`config.mk`:
```
export PLATFORM = asap7
export DESIGN_NAME = pdecod_grant
export DESIGN_NICKNAME = d
export VERILOG_FILES = /design/src/rtl/pdecod_pkg.sv /design/src/rtl/pdecod_grant_dec_onehot.sv /design/src/rtl/pdecod_grant.sv
export SDC_FILE = /design/constraint.sdc
export NUM_CORES = 1
export LEC_CHECK = 0
export ABC_CLOCK_PERIOD_IN_PS = 250
export BUFFER_PORTS_ARGS = -buffer_cell BUFx2_ASAP7_75t_R
export CORE_MARGIN = 1
export CORE_UTILIZATION = 25
export CORNER = TC
export CTS_CLUSTER_SIZE = 20
export DETAILED_ROUTE_END_ITERATION = 12
export HOLD_SLACK_MARGIN = 15.0
export PLACE_DENSITY = 0.5
export SLEW_MARGIN = 20
export SYNTH_ARGS = -nofsm -noshare
export SYNTH_HDL_FRONTEND = slang
export SYNTH_HIERARCHICAL = 1
export SYNTH_MINIMUM_KEEP_SIZE = 0
export SYNTH_SLANG_ARGS = --single-unit
```
`constraint.sdc`:
```
# times in ps, capacitances in fF
create_clock -name clk -period 250 [get_ports clk]
set_input_delay 25 -clock clk [delete_from_list [all_inputs] [get_ports clk]]
set_output_delay 25 -clock clk [all_outputs]
set_load 5 [all_outputs]
```
`src/rtl/pdecod_pkg.sv`:
```
// Shared types and helpers for the priority-grant decoder return path.
package pdecod_pkg;

    localparam int N_OUT_DEF = 8;
    localparam int IDX_W_DEF = 3;

    typedef enum logic [1:0] {
        IDLE    = 2'd0,
        GRANT   = 2'd1,
        RELEASE = 2'd2
    } state_t;

    function automatic logic in_range(input int unsigned idx, input int unsigned n);
        return idx < n;
    endfunction

endpackage

```
`src/rtl/pdecod_grant_dec_onehot.sv`:
```
// Combinational index-to-one-hot conversion; out-of-range indices yield all zeros.
module dec_onehot
    import pdecod_pkg::*;
#(
    parameter int N_OUT = N_OUT_DEF,
    parameter int IDX_W = IDX_W_DEF
) (
    input  logic [IDX_W-1:0] idx,
    output logic [N_OUT-1:0] onehot,
    output logic             in_rng
);

    always_comb begin
        in_rng = in_range(32'(idx), N_OUT);
        onehot = '0;
        for (int i = 0; i < N_OUT; i++) begin
            onehot[i] = (int'(idx) == i);
        end
    end

endmodule

```
`src/rtl/pdecod_grant.sv`:
```
// Registered priority-grant decoder: accepts an encoded winner, holds its one-hot
// grant until done or timeout, then inserts one dead cycle before the next grant.
module pdecod_grant
    import pdecod_pkg::*;
#(
    parameter int N_OUT   = N_OUT_DEF,
    parameter int IDX_W   = IDX_W_DEF,
    parameter int TIMEOUT = 16,
    parameter int CNT_W   = 8
) (
    input  logic             clk,
    input  logic             rst,
    input  logic [IDX_W-1:0] code_in,
    input  logic             code_valid,
    output logic             code_ready,
    input  logic [N_OUT-1:0] done,
    output logic [N_OUT-1:0] q,
    output logic [IDX_W-1:0] grant_idx,
    output logic             busy,
    output logic             timeout_err,
    output logic             bad_code
);

    state_t           state;
    logic [CNT_W-1:0] count;
    logic [N_OUT-1:0] dec_q;
    logic             dec_ok;
    logic             accept;
    logic             release_hit;
    logic             expire;

    dec_onehot #(
        .N_OUT (N_OUT),
        .IDX_W (IDX_W)
    ) u_dec (
        .idx    (code_in),
        .onehot (dec_q),
        .in_rng (dec_ok)
    );

    assign code_ready = (state == IDLE) & ~rst;
    assign busy       = (state != IDLE);
    assign accept     = code_valid & code_ready;

    // q holds exactly the granted line, so masking done with q selects done[grant_idx].
    assign release_hit = |(done & q);
    assign expire      = (TIMEOUT != 0) && (count == CNT_W'(1));

    always_ff @(posedge clk) begin
        if (rst) begin
            state       <= IDLE;
            q           <= '0;
            grant_idx   <= '0;
            timeout_err <= 1'b0;
            bad_code    <= 1'b0;
            count       <= '0;
        end else begin
            timeout_err <= 1'b0;
            bad_code    <= 1'b0;
            case (state)
                IDLE: begin
                    if (accept) begin
                        if (dec_ok) begin
                            q         <= dec_q;
                            grant_idx <= code_in;
                            count     <= CNT_W'(TIMEOUT);
                            state     <= GRANT;
                        end else begin
                            bad_code <= 1'b1;
                        end
                    end
                end
                GRANT: begin
                    // done takes precedence over a timeout landing on the same edge
                    if (release_hit) begin
                        q     <= '0;
                        state <= RELEASE;
                    end else if (expire) begin
                        q           <= '0;
                        timeout_err <= 1'b1;
                        state       <= RELEASE;
                    end else if (TIMEOUT != 0) begin
                        count <= count - CNT_W'(1);
                    end
                end
                RELEASE: state <= IDLE;
                default: state <= IDLE;
            endcase
        end
    end

endmodule

```
; Word-level counts from Yosys, hierarchy flattened
; Cells that the tools add are included.
[word_totals]
inputBits = 14
elab_cells = 47
latch_bits = 0
output_inout_bits = 15
memories = 0
rom_bits = 0
reg_bits = 22
mem_bits_rw = 0
[op_classes]
eq_ne = 13
n_reduce_logical = 10
shift = 0
div_mod_pow = 0
n_bitwise = 5
n_mux = 13
n_lt_le_gt_ge = 0
multipliers = 0
add_sub_neg = 1
[ops]
columns = operator, n
row1 = $mux 8, 6
row2 = $pmux 8 s2, 2
row3 = $eq 3x3->1 const B, 4
row4 = $reduce_or 10->1, 1
row5 = $and 8x8->8, 1
row6 = $eq 8x1->1 const B, 1
row7 = $reduce_or 8->1, 1
row8 = $sub 8x1->8 const B, 1
row9 = $eq 3x2->1 const B, 2
row10 = $mux 2, 3
row11 = $ne 2x2->1 const B, 3
row12 = $pmux 2 s2, 1
row13 = $reduce_and 2->1, 2
row14 = $reduce_and 4->1, 1
row15 = $reduce_bool 2->1, 2
row16 = $eq 3x1->1 const B, 1
row17 = $logic_not 3->1, 1
row18 = $ne 3x3->1 const B, 1
row19 = $reduce_and 3->1, 1
row20 = $and 1x1->1, 2
row21 = $eq 2x1->1 const B, 1
row22 = $logic_not 2->1, 1
row23 = $not 1->1, 2
row24 = $mux 1, 1

; Depth between registers and ports, before layout
; Gate-level depths: netlist (run 1).
[depth]
depth_word = 5
depth_mapped = 7

; Hierarchy
; The synthesis (run 1) kept the hierarchy.
[by_module_without_submodules]
columns = module, instances, cells_per_inst, area_per_inst_um2
row1 = pdecod_grant, 1, 132, 16.811
row2 = dec_onehot, 1, 14, 1.137

; Worst setup path after synthesis (run 1)
; No wires, ideal clock.
[synth_timing]
path_kind = flip-flop to flip-flop
startpoint = reg state[1]
endpoint = reg q[7]
path_slack_ps = -38.0
stages_incl_launch_ff = 8
n_path_buf = 1
t_required_ps = 243.2
arrival_time_ps = 281.2
setup_ps = 6.8
path_cell_list = DFFHQNx1 NAND2x2 NOR2x2 AND3x1 BUFx2 AND2x2 OR3x1 OA211x2
[synth_between]
elab_chain_cells = 5
[synth_rtl]
columns = element, line
row1 = "start, declared", pdecod_grant.sv:24  ; state_t state;
row2 = "start signal, assigned", pdecod_grant.sv:51  ; state <= IDLE;
row3 = "start signal, assigned", pdecod_grant.sv:67  ; state <= GRANT;
row4 = "start signal, assigned", pdecod_grant.sv:77  ; state <= RELEASE;
row5 = $logic_not 2->1, pdecod_grant.sv:41  ; assign code_ready = (state == IDLE) & ~rst;
row6 = $and 1x1->1, pdecod_grant.sv:41
row7 = via code_ready, pdecod_grant.sv:15  ; output logic code_ready,
row8 = $and 1x1->1, pdecod_grant.sv:43  ; assign accept = code_valid & code_ready;
row9 = $ne 2x2->1 (no source line), --
row10 = $reduce_and 3->1 (no source line), --
row11 = "end signal, assigned", pdecod_grant.sv:64  ; q <= dec_q;
row12 = "end, declared", pdecod_grant.sv:17  ; output logic [N_OUT-1:0] q,
; The timed path passes the listed nets, and every way through them passes these cells.
; A chain may end at the register's enable or synchronous reset.

; Worst setup path after layout (run 1)
[layout_timing]
startpoint = reg q[5]
endpoint = reg count[3]
[layout_between]
elab_chain_cells = 4
[layout_rtl]
columns = element, line
row1 = $and 8x8->8, pdecod_grant.sv:46  ; assign release_hit = |(done & q);
row2 = $reduce_or 8->1, pdecod_grant.sv:46
row3 = $ne 2x2->1 (no source line), --
row4 = $reduce_and 4->1 (no source line), --
row5 = "end signal, assigned", pdecod_grant.sv:66  ; count <= CNT_W'(TIMEOUT);
row6 = "end signal, assigned", pdecod_grant.sv:83  ; count <= count - CNT_W'(1);
row7 = "end, declared", pdecod_grant.sv:25  ; logic [CNT_W-1:0] count;
; No other way between the ends.

==> flow_results.xml, run 1 <==
<?xml version="1.0" encoding="UTF-8"?>
<metrics>
  <group name="grt">
    <metric name="grt_max_degree" unit="">17</metric>
    <metric name="grt_pass1_vias" unit="">1319</metric>
    <metric name="track_usage" unit="">0.0425</metric>
    <metric name="globalRouteOverflowTotal" unit="">0</metric>
    <metric name="grt_pass1_wl" unit="µm">609</metric>
  </group>
  <group name="logic_synthesis">
    <metric name="ys_ff_latch" unit="">23</metric>
    <metric name="synth_top_area_share" unit="">0.374</metric>
    <metric name="yosys_warnings" unit="">33</metric>
    <metric name="syn-instance-count" unit="">146</metric>
    <metric name="synth_top_cell_by_area" unit="">DFFHQNx1_ASAP7_75t_R</metric>
    <metric name="synth_area_leaders" unit="">DFFHQNx1_ASAP7_75t_R (37%), OA211x2_ASAP7_75t_R (7.8%), OR3x1_ASAP7_75t_R (5.4%), AND2x2_ASAP7_75t_R (4.9%), AND3x1_ASAP7_75t_R (4.9%)</metric>
    <metric name="synth.cell_area" unit="µm²">17.9</metric>
    <metric name="synth.avg_cell_area" unit="µm²">0.123</metric>
    <metric name="yosysUniqueCellTypes" unit="">29</metric>
    <metric name="async_reset_ff_frac" unit="">0</metric>
    <metric name="synth-main-ff-cell" unit="">DFFHQNx1_ASAP7_75t_R</metric>
    <metric name="syn-num-nets" unit="">160</metric>
    <metric name="post_synthesis_sequential_area_ratio" unit="">0.374</metric>
  </group>
  <group name="routing">
    <metric name="detail_route.drc_violations" unit="">0</metric>
    <metric name="detailed_route_wire_length" unit="µm">371</metric>
    <metric name="routed-via-count" unit="">1424</metric>
    <metric name="mean_number_of_vias_per_cell" unit="">5.35</metric>
    <metric name="drt_pre_antenna_iters" unit="">4</metric>
    <metric name="drtAntennaViolNets" unit="">0</metric>
    <metric name="routedWlPerCell" unit="µm">1.39</metric>
    <metric name="detailedRoute.firstIterationViolations" unit="">27</metric>
  </group>
  <group name="setup_path">
    <metric name="crit_type" unit="">reg2reg</metric>
    <metric name="critical-path-slowest-cell" unit="">OR5x2_ASAP7_75t_R</metric>
    <metric name="critPathMaxStageDelay" unit="ps">66</metric>
    <metric name="startpoint_type" unit="">flip-flop</metric>
    <metric name="cp_data_arrival_time" unit="ps">324</metric>
    <metric name="timing.critical_path.required" unit="ps">302</metric>
    <metric name="cell_mode_on_critical_path" unit="">OAI21x1_ASAP7_75t_R</metric>
    <metric name="r2r_slack" unit="ps">-22</metric>
    <metric name="worstSetupEndpointType" unit="">flip-flop</metric>
    <metric name="worst_r2r_startpoint" unit="">q[5]</metric>
    <metric name="crit-reg2reg-capture" unit="">count[3]</metric>
    <metric name="crit_fanout" unit="">6</metric>
    <metric name="r2r_cells" unit="">7</metric>
    <metric name="critical_path_cell_by_cell" unit="">INVx2, AO22x2, OR5x2, OAI21x1, BUFx6f, OAI21x1, AO33x2</metric>
  </group>
  <group name="cts">
    <metric name="insertion_delay" unit="ps">50</metric>
    <metric name="cts_tree" unit="">done</metric>
    <metric name="clock-sinks" unit="">23</metric>
    <metric name="numCtsBuffers" unit="">3</metric>
    <metric name="max-clock-path-buffers" unit="">2</metric>
    <metric name="clock-root-buffer" unit="">BUFx2_ASAP7_75t_R</metric>
    <metric name="cts.reportedPaths.clkPinSlew" unit="ps">41</metric>
    <metric name="cts-htree-levels" unit="">1</metric>
  </group>
  <group name="sta">
    <metric name="layout_worst_path_cycle_share" unit="">1.09</metric>
    <metric name="rsz0062_at_grt" unit="">yes</metric>
    <metric name="fin_worst_skew" unit="ps">4.41</metric>
    <metric name="achievable-frequency" unit="MHz">3670</metric>
    <metric name="finalHoldViolations" unit="">0</metric>
    <metric name="setup-violations-final" unit="">18</metric>
    <metric name="final_critical_path_setup_slack" unit="ps">-22.3</metric>
    <metric name="final_max_slew_viol_count" unit="">0</metric>
    <metric name="worstMarginPinSlew" unit="ps">61.0</metric>
    <metric name="fin_setup_tns" unit="ps">-261</metric>
    <metric name="slew_headroom" unit="">0.809</metric>
    <metric name="fin_crit" unit="ps">272</metric>
  </group>
  <group name="finish">
    <metric name="ff_latch_area" unit="µm²">6.72</metric>
    <metric name="final_layout_size_suffix_gt1_frac" unit="">0.608</metric>
    <metric name="multi_input_comb_area" unit="µm²">9.51</metric>
    <metric name="fin_cells" unit="">266</metric>
    <metric name="layout.filler_cells" unit="">348</metric>
    <metric name="nets" unit="">219</metric>
    <metric name="syn2layout_area_growth" unit="%">38.7</metric>
    <metric name="antenna_cells" unit="">0</metric>
  </group>
  <group name="worst_hold_path">
    <metric name="worst_hold_path.endpoint" unit="">state[1]</metric>
    <metric name="hold_path.class" unit="">in2reg</metric>
    <metric name="hold_depth" unit="">4</metric>
    <metric name="worst_hold_startpoint" unit="">rst</metric>
  </group>
  <group name="power">
    <metric name="leakage" unit="nW">26.7</metric>
    <metric name="power-per-cell-area" unit="nW/µm²">9800</metric>
    <metric name="net-switching-power" unit="mW">0.0685</metric>
    <metric name="internal-power" unit="mW">0.176</metric>
    <metric name="vdd_ir_drop_max" unit="mV">3.01</metric>
    <metric name="part_of_the_total_power_dissipated_in_the_clock_network" unit="">0.265</metric>
    <metric name="pwr-share-comb" unit="">0.260</metric>
    <metric name="share_seq_of_total_power" unit="">0.475</metric>
    <metric name="sw_frac_of_total" unit="">0.281</metric>
  </group>
  <group name="die">
    <metric name="placementRows" unit="">31</metric>
    <metric name="coreArea" unit="µm²">70.5</metric>
    <metric name="floorplan.initialDensity" unit="">0.255</metric>
    <metric name="overall_die_width" unit="µm">10.5</metric>
    <metric name="dieArea" unit="µm²">110</metric>
    <metric name="io_pins" unit="">29</metric>
    <metric name="chipHeight" unit="µm">10.5</metric>
  </group>
  <group name="place">
    <metric name="numPlacedInstances" unit="">256</metric>
    <metric name="gp_routability_congestion" unit="">0.524</metric>
    <metric name="dp_hpwl" unit="µm">291</metric>
    <metric name="portBuffers" unit="">28</metric>
    <metric name="post-place-ws" unit="ps">-23.4</metric>
  </group>
  <group name="status">
    <metric name="violations" unit="">negative setup slack</metric>
    <metric name="status" unit="">complete, but fails checks</metric>
  </group>
  <group name="run">
    <metric name="max_cap_viol_count" unit="">0</metric>
  </group>
</metrics>
## power by group through the flow
stage / Clock, mW / Combinational, mW / Sequential [mW]
after floorplan: 0 / 0.0394 / 0.122
after global placement: 0 / 0.0600 / 0.121
after detailed placement: 0 / 0.0595 / 0.121
after CTS: 0.0665 / 0.0604 / 0.116
after global routing: 0.0694 / 0.0665 / 0.116
final: 0.0646 / 0.0635 / 0.116
## kinds of logic after synthesis
logic type	synth area share
compound gates	0.211
flops	0.374
simple gates	0.297
other cells	0.00244
xor+xnor	0.00894
buf+inv	0.106
## registers in the layout, indices dropped and copies added, names as in the netlist
register	cells
bad_code	1
count	8
grant_idx	3
q	8
state	2
timeout_err	1
## worst max path at each step
stage / startpoint / to / slack (ps) / cells after the start
after floorplan: state[1] / q[7] / -26 / 7
after global placement: q[0] / count[3] / -22 / 6
after detailed placement: q[0] / count[3] / -23 / 6
after CTS: count[2] / state[1] / -25 / 7
after global routing: q[5] / count[3] / -29 / 6
final: q[5] / count[3] / -22 / 7
## cell usage after synthesis, drive strengths merged, types with 2 or more instances
library cell / n
AND2: 10
AOI21: 5
OA211: 12
DFFHQN: 23
OR3: 11
OR4: 2
AO22: 4
OAI21: 3
NAND2: 3
NOR2: 3
AO21: 5
OR2: 5
INV: 27
AND4: 2
AND3: 16
OA21: 2
BUF: 6
## what timing repair did
action,in CTS,in global routing
hold buffers,2,0
setup buffers,0,4
endpoints found under the hold margin,3,0
cloned,0,0
resized for setup,1,3
pin swaps,2,12
setup endpoints to repair,18,18
## metal layers
layer	wire, µm	vias up	GRT usage
M1	-	614	-
M2	170	725	0.104
M3	162	69	0.0773
M4	23	16	0.0143
M5	14	0	0.0122
M6	0	0	0
M7	0	-	0
## cell usage in the layout, fill, tap and decap left out
cell	instances
AO221x1_ASAP7_75t_R	1
AO33x2_ASAP7_75t_R	1
OR4x1_ASAP7_75t_R	2
AND5x1_ASAP7_75t_R	1
AND4x1_ASAP7_75t_R	2
AND3x4_ASAP7_75t_R	1
OA21x2_ASAP7_75t_R	2
BUFx3_ASAP7_75t_R	26
AOI21x1_ASAP7_75t_R	5
AO22x2_ASAP7_75t_R	3
AND3x1_ASAP7_75t_R	9
AND2x2_ASAP7_75t_R	10
BUFx2_ASAP7_75t_R	33
AO22x1_ASAP7_75t_R	1
OA211x2_ASAP7_75t_R	12
OAI21x1_ASAP7_75t_R	3
NAND2x2_ASAP7_75t_R	2
INVx1_ASAP7_75t_R	15
OR5x2_ASAP7_75t_R	1
DFFHQNx2_ASAP7_75t_R	1
NAND2x1_ASAP7_75t_R	1
DFFHQNx1_ASAP7_75t_R	22
INVx2_ASAP7_75t_R	12
AND3x2_ASAP7_75t_R	6
BUFx10_ASAP7_75t_R	1
BUFx6f_ASAP7_75t_R	4
NAND3x1_ASAP7_75t_R	1
XNOR2x2_ASAP7_75t_R	1
NOR2x2_ASAP7_75t_R	3
AO21x1_ASAP7_75t_R	5
OR2x2_ASAP7_75t_R	5
OR3x1_ASAP7_75t_R	11
TIEHIx1_ASAP7_75t_R	1
## layout make-up
type / instances / area share
multi-input combinational: 89 / 0.382
sequential: 23 / 0.270
timing repair buffer: 60 / 0.203
tap: 62 / 0.0726
inverter: 27 / 0.0544
clock buffer: 4 / 0.0170
tie: 1 / 0.00176
## critical path: cells and delay by family (launching register included)
kind	cells	cell delay, ps
AND/OR/NAND/NOR	1	66
AO/OA/AOI/OAI	4	111
buffers and inverters	2	36
flip-flops	1	61
## per-stage QoR
stage               cell area (µm²)   util  hold slack, ps  power [mW]
floorplan                      18.2      -            48.3       0.162
global placement               23.7  0.336            53.1       0.181
detailed placement             23.7  0.336            53.1       0.181
CTS                            24.3  0.345            17.4       0.243
global route                   24.9  0.353            20.5       0.252
finish                         24.9  0.353            19.3       0.244
No activity file was read; power rests on OpenSTA's default activity.
==> run 2, diff against run 1 <==
Settings changed: CTS_BUF_LIST from default to BUFx8_ASAP7_75t_R, GPL_TIMING_DRIVEN from default to 0, PLACE_DENSITY 0.5 to default, PLACE_DENSITY_LB_ADDON from default to 0.1.
==> flow_results.xml, run 2 (synthesis results as in run 1) <==
<?xml version="1.0" encoding="UTF-8"?>
<metrics>
  <group name="status">
    <metric name="status" unit="">complete, but fails checks</metric>
    <metric name="violations" unit="">negative setup slack</metric>
  </group>
  <group name="sta">
    <metric name="setup-violations-final" unit="">17</metric>
    <metric name="slew_headroom" unit="">0.816</metric>
    <metric name="worstMarginPinSlew" unit="ps">58.9</metric>
    <metric name="fin_crit" unit="ps">274</metric>
    <metric name="rsz0062_at_grt" unit="">yes</metric>
    <metric name="final_critical_path_setup_slack" unit="ps">-23.5</metric>
    <metric name="final_max_slew_viol_count" unit="">0</metric>
    <metric name="achievable-frequency" unit="MHz">3660</metric>
    <metric name="finalHoldViolations" unit="">0</metric>
    <metric name="fin_worst_skew" unit="ps">2.70</metric>
    <metric name="layout_worst_path_cycle_share" unit="">1.09</metric>
    <metric name="fin_setup_tns" unit="ps">-253</metric>
  </group>
  <group name="setup_path">
    <metric name="crit_type" unit="">reg2reg</metric>
    <metric name="timing.critical_path.required" unit="ps">291</metric>
    <metric name="critical-path-slowest-cell" unit="">DFFHQNx1_ASAP7_75t_R</metric>
    <metric name="startpoint_type" unit="">flip-flop</metric>
    <metric name="critPathBufInv" unit="">1</metric>
    <metric name="crit_fanout" unit="">5</metric>
    <metric name="critPathMaxStageDelay" unit="ps">56</metric>
    <metric name="r2r_slack" unit="ps">-24</metric>
    <metric name="cp_data_arrival_time" unit="ps">315</metric>
    <metric name="critical-path-top-delay-family" unit="">simple AND/OR/NAND/NOR gates</metric>
    <metric name="critical_path_cell_by_cell" unit="">AND4x1, AND5x1, OR5x2, NOR2x2, BUFx6f, OR3x1, OA211x2</metric>
    <metric name="worstSetupEndpointType" unit="">flip-flop</metric>
  </group>
  <group name="finish">
    <metric name="final_layout_size_suffix_gt1_frac" unit="">0.571</metric>
    <metric name="antenna_cells" unit="">0</metric>
    <metric name="nets" unit="">204</metric>
    <metric name="largest_registers" unit="">count: 8 flops, q: 8 flops, grant_idx: 3 flops</metric>
    <metric name="finalCoreUtilization" unit="">0.337</metric>
    <metric name="final_cell_mix" unit="">BUFx2_ASAP7_75t_R (31), DFFHQNx1_ASAP7_75t_R (22), INVx1_ASAP7_75t_R (15), INVx2_ASAP7_75t_R (13), OA211x2_ASAP7_75t_R (12)</metric>
    <metric name="syn2layout_area_growth" unit="%">32.5</metric>
    <metric name="most_frequent_standard_cell_in_the_layout_excluding_fill_and_tap_cells" unit="">BUFx2_ASAP7_75t_R</metric>
  </group>
  <group name="place">
    <metric name="gp_routability_congestion" unit="">0.512</metric>
    <metric name="dp_hpwl" unit="µm">278</metric>
    <metric name="portBuffers" unit="">27</metric>
    <metric name="post-place-ws" unit="ps">-42.9</metric>
  </group>
  <group name="grt">
    <metric name="grt_pass1_wl" unit="µm">625</metric>
    <metric name="track_usage" unit="">0.0443</metric>
    <metric name="globalRouteOverflowTotal" unit="">0</metric>
    <metric name="grt_max_degree" unit="">14</metric>
    <metric name="grt_pass1_vias" unit="">1339</metric>
  </group>
  <group name="die">
    <metric name="overall_die_width" unit="µm">10.5</metric>
    <metric name="io_pins" unit="">29</metric>
    <metric name="floorplan.initialDensity" unit="">0.255</metric>
    <metric name="dieArea" unit="µm²">110</metric>
    <metric name="chipHeight" unit="µm">10.5</metric>
    <metric name="coreArea" unit="µm²">70.5</metric>
    <metric name="placementRows" unit="">31</metric>
  </group>
  <group name="worst_hold_path">
    <metric name="hold_path.class" unit="">in2reg</metric>
  </group>
  <group name="routing">
    <metric name="detailedRoute.firstIterationViolations" unit="">36</metric>
    <metric name="detailed_route_wire_length" unit="µm">382</metric>
    <metric name="drtAntennaViolNets" unit="">0</metric>
    <metric name="drt_pre_antenna_iters" unit="">3</metric>
    <metric name="m3_routed_wirelength" unit="µm">165</metric>
    <metric name="wl_m4" unit="µm">25</metric>
    <metric name="detail_route.wirelength.m2" unit="µm">178</metric>
    <metric name="routedWlPerCell" unit="µm">1.52</metric>
    <metric name="detail_route.drc_violations" unit="">0</metric>
    <metric name="mean_number_of_vias_per_cell" unit="">5.38</metric>
    <metric name="routed-via-count" unit="">1351</metric>
  </group>
  <group name="cts">
    <metric name="cts-htree-levels" unit="">1</metric>
    <metric name="clock-sinks" unit="">23</metric>
    <metric name="cts.reportedPaths.clkPinSlew" unit="ps">18</metric>
    <metric name="cts_tree" unit="">done</metric>
    <metric name="numCtsBuffers" unit="">3</metric>
    <metric name="clock-root-buffer" unit="">BUFx8_ASAP7_75t_R</metric>
    <metric name="max-clock-path-buffers" unit="">2</metric>
    <metric name="insertion_delay" unit="ps">46</metric>
  </group>
  <group name="run">
    <metric name="max_cap_viol_count" unit="">0</metric>
  </group>
  <group name="power">
    <metric name="p_total" unit="mW">0.253</metric>
    <metric name="power-per-cell-area" unit="nW/µm²">10600</metric>
    <metric name="vdd_ir_drop_max" unit="mV">2.37</metric>
    <metric name="leakage" unit="nW">24.4</metric>
  </group>
</metrics>
## run 2: worst paths after layout
path	from	end	cells past startpoint
max	count[6]	q[4]	7
min	rst	count[6]	3
max reg2reg	count[6]	q[4]	7
min reg2reg	count[5]	count[5]	2
## run 2: repair_timing
item,in CTS,in global routing
pin swaps,8,3
hold buffers,1,0
setup buffers,9,0
gates resized for setup,6,2
hold endpoints to repair,2,0
cloned,2,0
setup endpoints to repair,18,18
## run 2: per-layer routing
metal | vias to the layer above | track usage | part of all wire
M4 | 17 | 0.0191 | 0.065
M1 | 584 | - | -
M2 | 699 | 0.106 | 0.47
M7 | - | 0 | 0
M6 | 0 | 0 | 0
M3 | 51 | 0.0801 | 0.43
M5 | 0 | 0.0111 | 0.031
## run 2: worst register-to-register path, delay by kind of cell (launching register included)
| kind | cells | stage delay [ps] |
|---|---|---|
| buf+inv | 1 | 24 |
| compound gates | 1 | 35 |
| simple gates | 5 | 154 |
| flops | 1 | 56 |
## run 2: area by class of cell
class	instances	area (µm²)
Fill cell	344	46.7
Multi-Input combinational cell	89	9.49
Sequential cell	23	6.72
Timing Repair Buffer	39	3.12
Tap cell	62	1.81
Inverter	27	1.36
Buffer	6	0.656
Clock buffer	3	0.525
Clock inverter	1	0.0583
Tie cell	1	0.0437
## run 2: power by group
part	total, mW	leakage, nW	switching, mW	internal (mW)
Combinational	0.0566	18.5	0.0294	0.0271
Clock	0.0790	0.767	0.0369	0.0421
Sequential	0.118	5.12	0.00258	0.115
## run 2: through the flow
| step | cells | instance area (µm²) | hold slack (ps) |
|---|---|---|---|
| after floorplan | 146 | 18.2 | 48.3 |
| after global placement | 235 | 22.0 | 52.6 |
| after detailed placement | 235 | 22.0 | 53.1 |
| after CTS | 251 | 23.8 | 18.6 |
| after global routing | 251 | 23.8 | 18.8 |
| final | 251 | 23.8 | 17.6 |
==> run 3, diff against run 2 <==
Settings changed: MAX_ROUTING_LAYER from default to M5, SKIP_LAST_GASP from default to 1.
==> flow_results.xml, run 3 (synthesis results as in run 1) <==
<?xml version="1.0" encoding="UTF-8"?>
<metrics>
  <group name="status">
    <metric name="status" unit="">complete, but fails checks</metric>
    <metric name="violations" unit="">negative setup slack</metric>
  </group>
  <group name="power">
    <metric name="sw_frac_of_total" unit="">0.272</metric>
    <metric name="share_seq_of_total_power" unit="">0.464</metric>
    <metric name="p_total" unit="mW">0.253</metric>
    <metric name="leakage" unit="nW">24.4</metric>
    <metric name="part_of_the_total_power_dissipated_in_the_clock_network" unit="">0.312</metric>
    <metric name="power-per-cell-area" unit="nW/µm²">10600</metric>
    <metric name="net-switching-power" unit="mW">0.0690</metric>
    <metric name="pwr-share-comb" unit="">0.224</metric>
    <metric name="internal-power" unit="mW">0.184</metric>
    <metric name="vdd_ir_drop_max" unit="mV">2.36</metric>
  </group>
  <group name="finish">
    <metric name="largest_registers" unit="">count: 8 flops, q: 8 flops, grant_idx: 3 flops</metric>
    <metric name="fin_cells" unit="">251</metric>
    <metric name="final_layout_size_suffix_gt1_frac" unit="">0.571</metric>
    <metric name="syn2layout_area_growth" unit="%">32.5</metric>
    <metric name="nets" unit="">204</metric>
    <metric name="most_frequent_standard_cell_in_the_layout_excluding_fill_and_tap_cells" unit="">BUFx2_ASAP7_75t_R</metric>
    <metric name="antenna_cells" unit="">0</metric>
    <metric name="layout.filler_cells" unit="">344</metric>
    <metric name="final_cell_mix" unit="">BUFx2_ASAP7_75t_R (31), DFFHQNx1_ASAP7_75t_R (22), INVx1_ASAP7_75t_R (15), INVx2_ASAP7_75t_R (13), OA211x2_ASAP7_75t_R (12)</metric>
    <metric name="finalCoreUtilization" unit="">0.337</metric>
  </group>
  <group name="place">
    <metric name="gp_routability_congestion" unit="">0.535</metric>
    <metric name="post-place-ws" unit="ps">-42.9</metric>
    <metric name="portBuffers" unit="">27</metric>
    <metric name="dp_hpwl" unit="µm">278</metric>
    <metric name="numPlacedInstances" unit="">235</metric>
  </group>
  <group name="setup_path">
    <metric name="critPathBufInv" unit="">1</metric>
    <metric name="critical-path-slowest-cell" unit="">DFFHQNx1_ASAP7_75t_R</metric>
    <metric name="startpoint_type" unit="">flip-flop</metric>
    <metric name="cp_data_arrival_time" unit="ps">315</metric>
    <metric name="crit_type" unit="">reg2reg</metric>
    <metric name="crit_fanout" unit="">5</metric>
    <metric name="critPathMaxStageDelay" unit="ps">58</metric>
    <metric name="timing.critical_path.required" unit="ps">292</metric>
    <metric name="critical-path-top-delay-family" unit="">simple AND/OR/NAND/NOR gates</metric>
    <metric name="critical_path_cell_by_cell" unit="">AND4x1, AND5x1, OR5x2, NOR2x2, BUFx6f, OR3x1, OA211x2</metric>
    <metric name="worstSetupEndpointType" unit="">flip-flop</metric>
  </group>
  <group name="sta">
    <metric name="fin_worst_skew" unit="ps">2.52</metric>
    <metric name="setup-violations-final" unit="">17</metric>
    <metric name="slew_headroom" unit="">0.816</metric>
    <metric name="final_max_slew_viol_count" unit="">0</metric>
    <metric name="fin_setup_tns" unit="ps">-250</metric>
    <metric name="fin_crit" unit="ps">273</metric>
    <metric name="achievable-frequency" unit="MHz">3660</metric>
    <metric name="worstMarginPinSlew" unit="ps">59.0</metric>
    <metric name="layout_worst_path_cycle_share" unit="">1.09</metric>
    <metric name="finalHoldViolations" unit="">0</metric>
    <metric name="final_critical_path_setup_slack" unit="ps">-22.9</metric>
    <metric name="rsz0062_at_grt" unit="">yes</metric>
  </group>
  <group name="cts">
    <metric name="insertion_delay" unit="ps">46</metric>
    <metric name="cts-htree-levels" unit="">1</metric>
    <metric name="max-clock-path-buffers" unit="">2</metric>
    <metric name="clock-sinks" unit="">23</metric>
    <metric name="cts.reportedPaths.clkPinSlew" unit="ps">18</metric>
    <metric name="clock-root-buffer" unit="">BUFx8_ASAP7_75t_R</metric>
    <metric name="cts_tree" unit="">done</metric>
    <metric name="numCtsBuffers" unit="">3</metric>
  </group>
  <group name="routing">
    <metric name="drtAntennaViolNets" unit="">0</metric>
    <metric name="mean_number_of_vias_per_cell" unit="">5.37</metric>
    <metric name="routed-via-count" unit="">1348</metric>
    <metric name="detail_route.drc_violations" unit="">0</metric>
    <metric name="detailed_route_wire_length" unit="µm">381</metric>
    <metric name="routedWlPerCell" unit="µm">1.52</metric>
    <metric name="detailedRoute.firstIterationViolations" unit="">37</metric>
    <metric name="drt_pre_antenna_iters" unit="">2</metric>
  </group>
  <group name="die">
    <metric name="chipHeight" unit="µm">10.5</metric>
    <metric name="io_pins" unit="">29</metric>
    <metric name="overall_die_width" unit="µm">10.5</metric>
    <metric name="floorplan.initialDensity" unit="">0.255</metric>
    <metric name="coreArea" unit="µm²">70.5</metric>
    <metric name="placementRows" unit="">31</metric>
    <metric name="dieArea" unit="µm²">110</metric>
  </group>
  <group name="grt">
    <metric name="grt_pass1_wl" unit="µm">624</metric>
    <metric name="track_usage" unit="">0.0576</metric>
    <metric name="globalRouteOverflowTotal" unit="">0</metric>
    <metric name="grt_pass1_vias" unit="">1342</metric>
    <metric name="grt_max_degree" unit="">14</metric>
  </group>
  <group name="worst_hold_path">
    <metric name="hold_path.class" unit="">in2reg</metric>
  </group>
  <group name="run">
    <metric name="max_cap_viol_count" unit="">0</metric>
  </group>
</metrics>
[run 3: cell counts in the layout (fill, tap and decap cells not counted)]
Identical to the previous run, type by type.
[run 3: path summary, 6_finish.rpt]
path | startpoint | to | slack [ps] | cells past startpoint
setup / recovery | count[2] | q[4] | -23 | 7
hold / removal | rst | count[6] | 18 | 3
setup reg to reg | count[2] | q[4] | -23 | 7
hold reg to reg | count[5] | count[5] | 71 | 2
[run 3: area by class of cell]
class                      count  area (µm²)  area share
buffer                         6       0.656      0.0276
tie                            1      0.0437     0.00184
tap                           62        1.81      0.0760
clock buffer                   3       0.525      0.0221
timing repair buffer          39        3.12       0.131
sequential                    23        6.72       0.283
inverter                      27        1.36      0.0570
multi-input combinational     89        9.49       0.399
clock inverter                 1      0.0583     0.00245
[run 3: through the flow]
stage          hold slack [ps]  instance area (µm²)
2_1_floorplan             48.3                 18.2
3_3_place_gp              52.6                 22.0
3_5_place_dp              53.1                 22.0
4_1_cts                   18.5                 23.8
5_1_grt                   18.8                 23.8
6_report                  17.9                 23.8
[run 3: power by group through the flow]
stage	Combinational [mW]	Clock, mW	Sequential, mW
detailed placement	0.0501	0	0.123
floorplan	0.0394	0	0.122
finish	0.0567	0.0790	0.118
global route	0.0597	0.0831	0.118
CTS	0.0567	0.0805	0.118
global placement	0.0502	0	0.123
[run 3: repair_timing]
action | in CTS | in global routing
setup buffers | 9 | 0
endpoints found under the setup margin | 18 | 18
resized for setup | 6 | 2
gates cloned | 2 | 0
hold endpoints to repair | 2 | 0
hold buffers | 1 | 0
pin swaps | 7 | 3
[run 3: worst min-delay path: cells and delay by family]
kind / cells / cell delay (ps)
AO/OA/AOI/OAI: 1 / 12
buffers and inverters: 2 / 41
[run 3: layer usage]
| metal | GRT usage | routed length [µm] |
|---|---|---|
| M2 | 0.108 | 185 |
| M3 | 0.0801 | 164 |
| M4 | 0.0165 | 19 |
| M5 | 0.0111 | 12 |
| M6 | - | 0 |
| M7 | - | 0 |
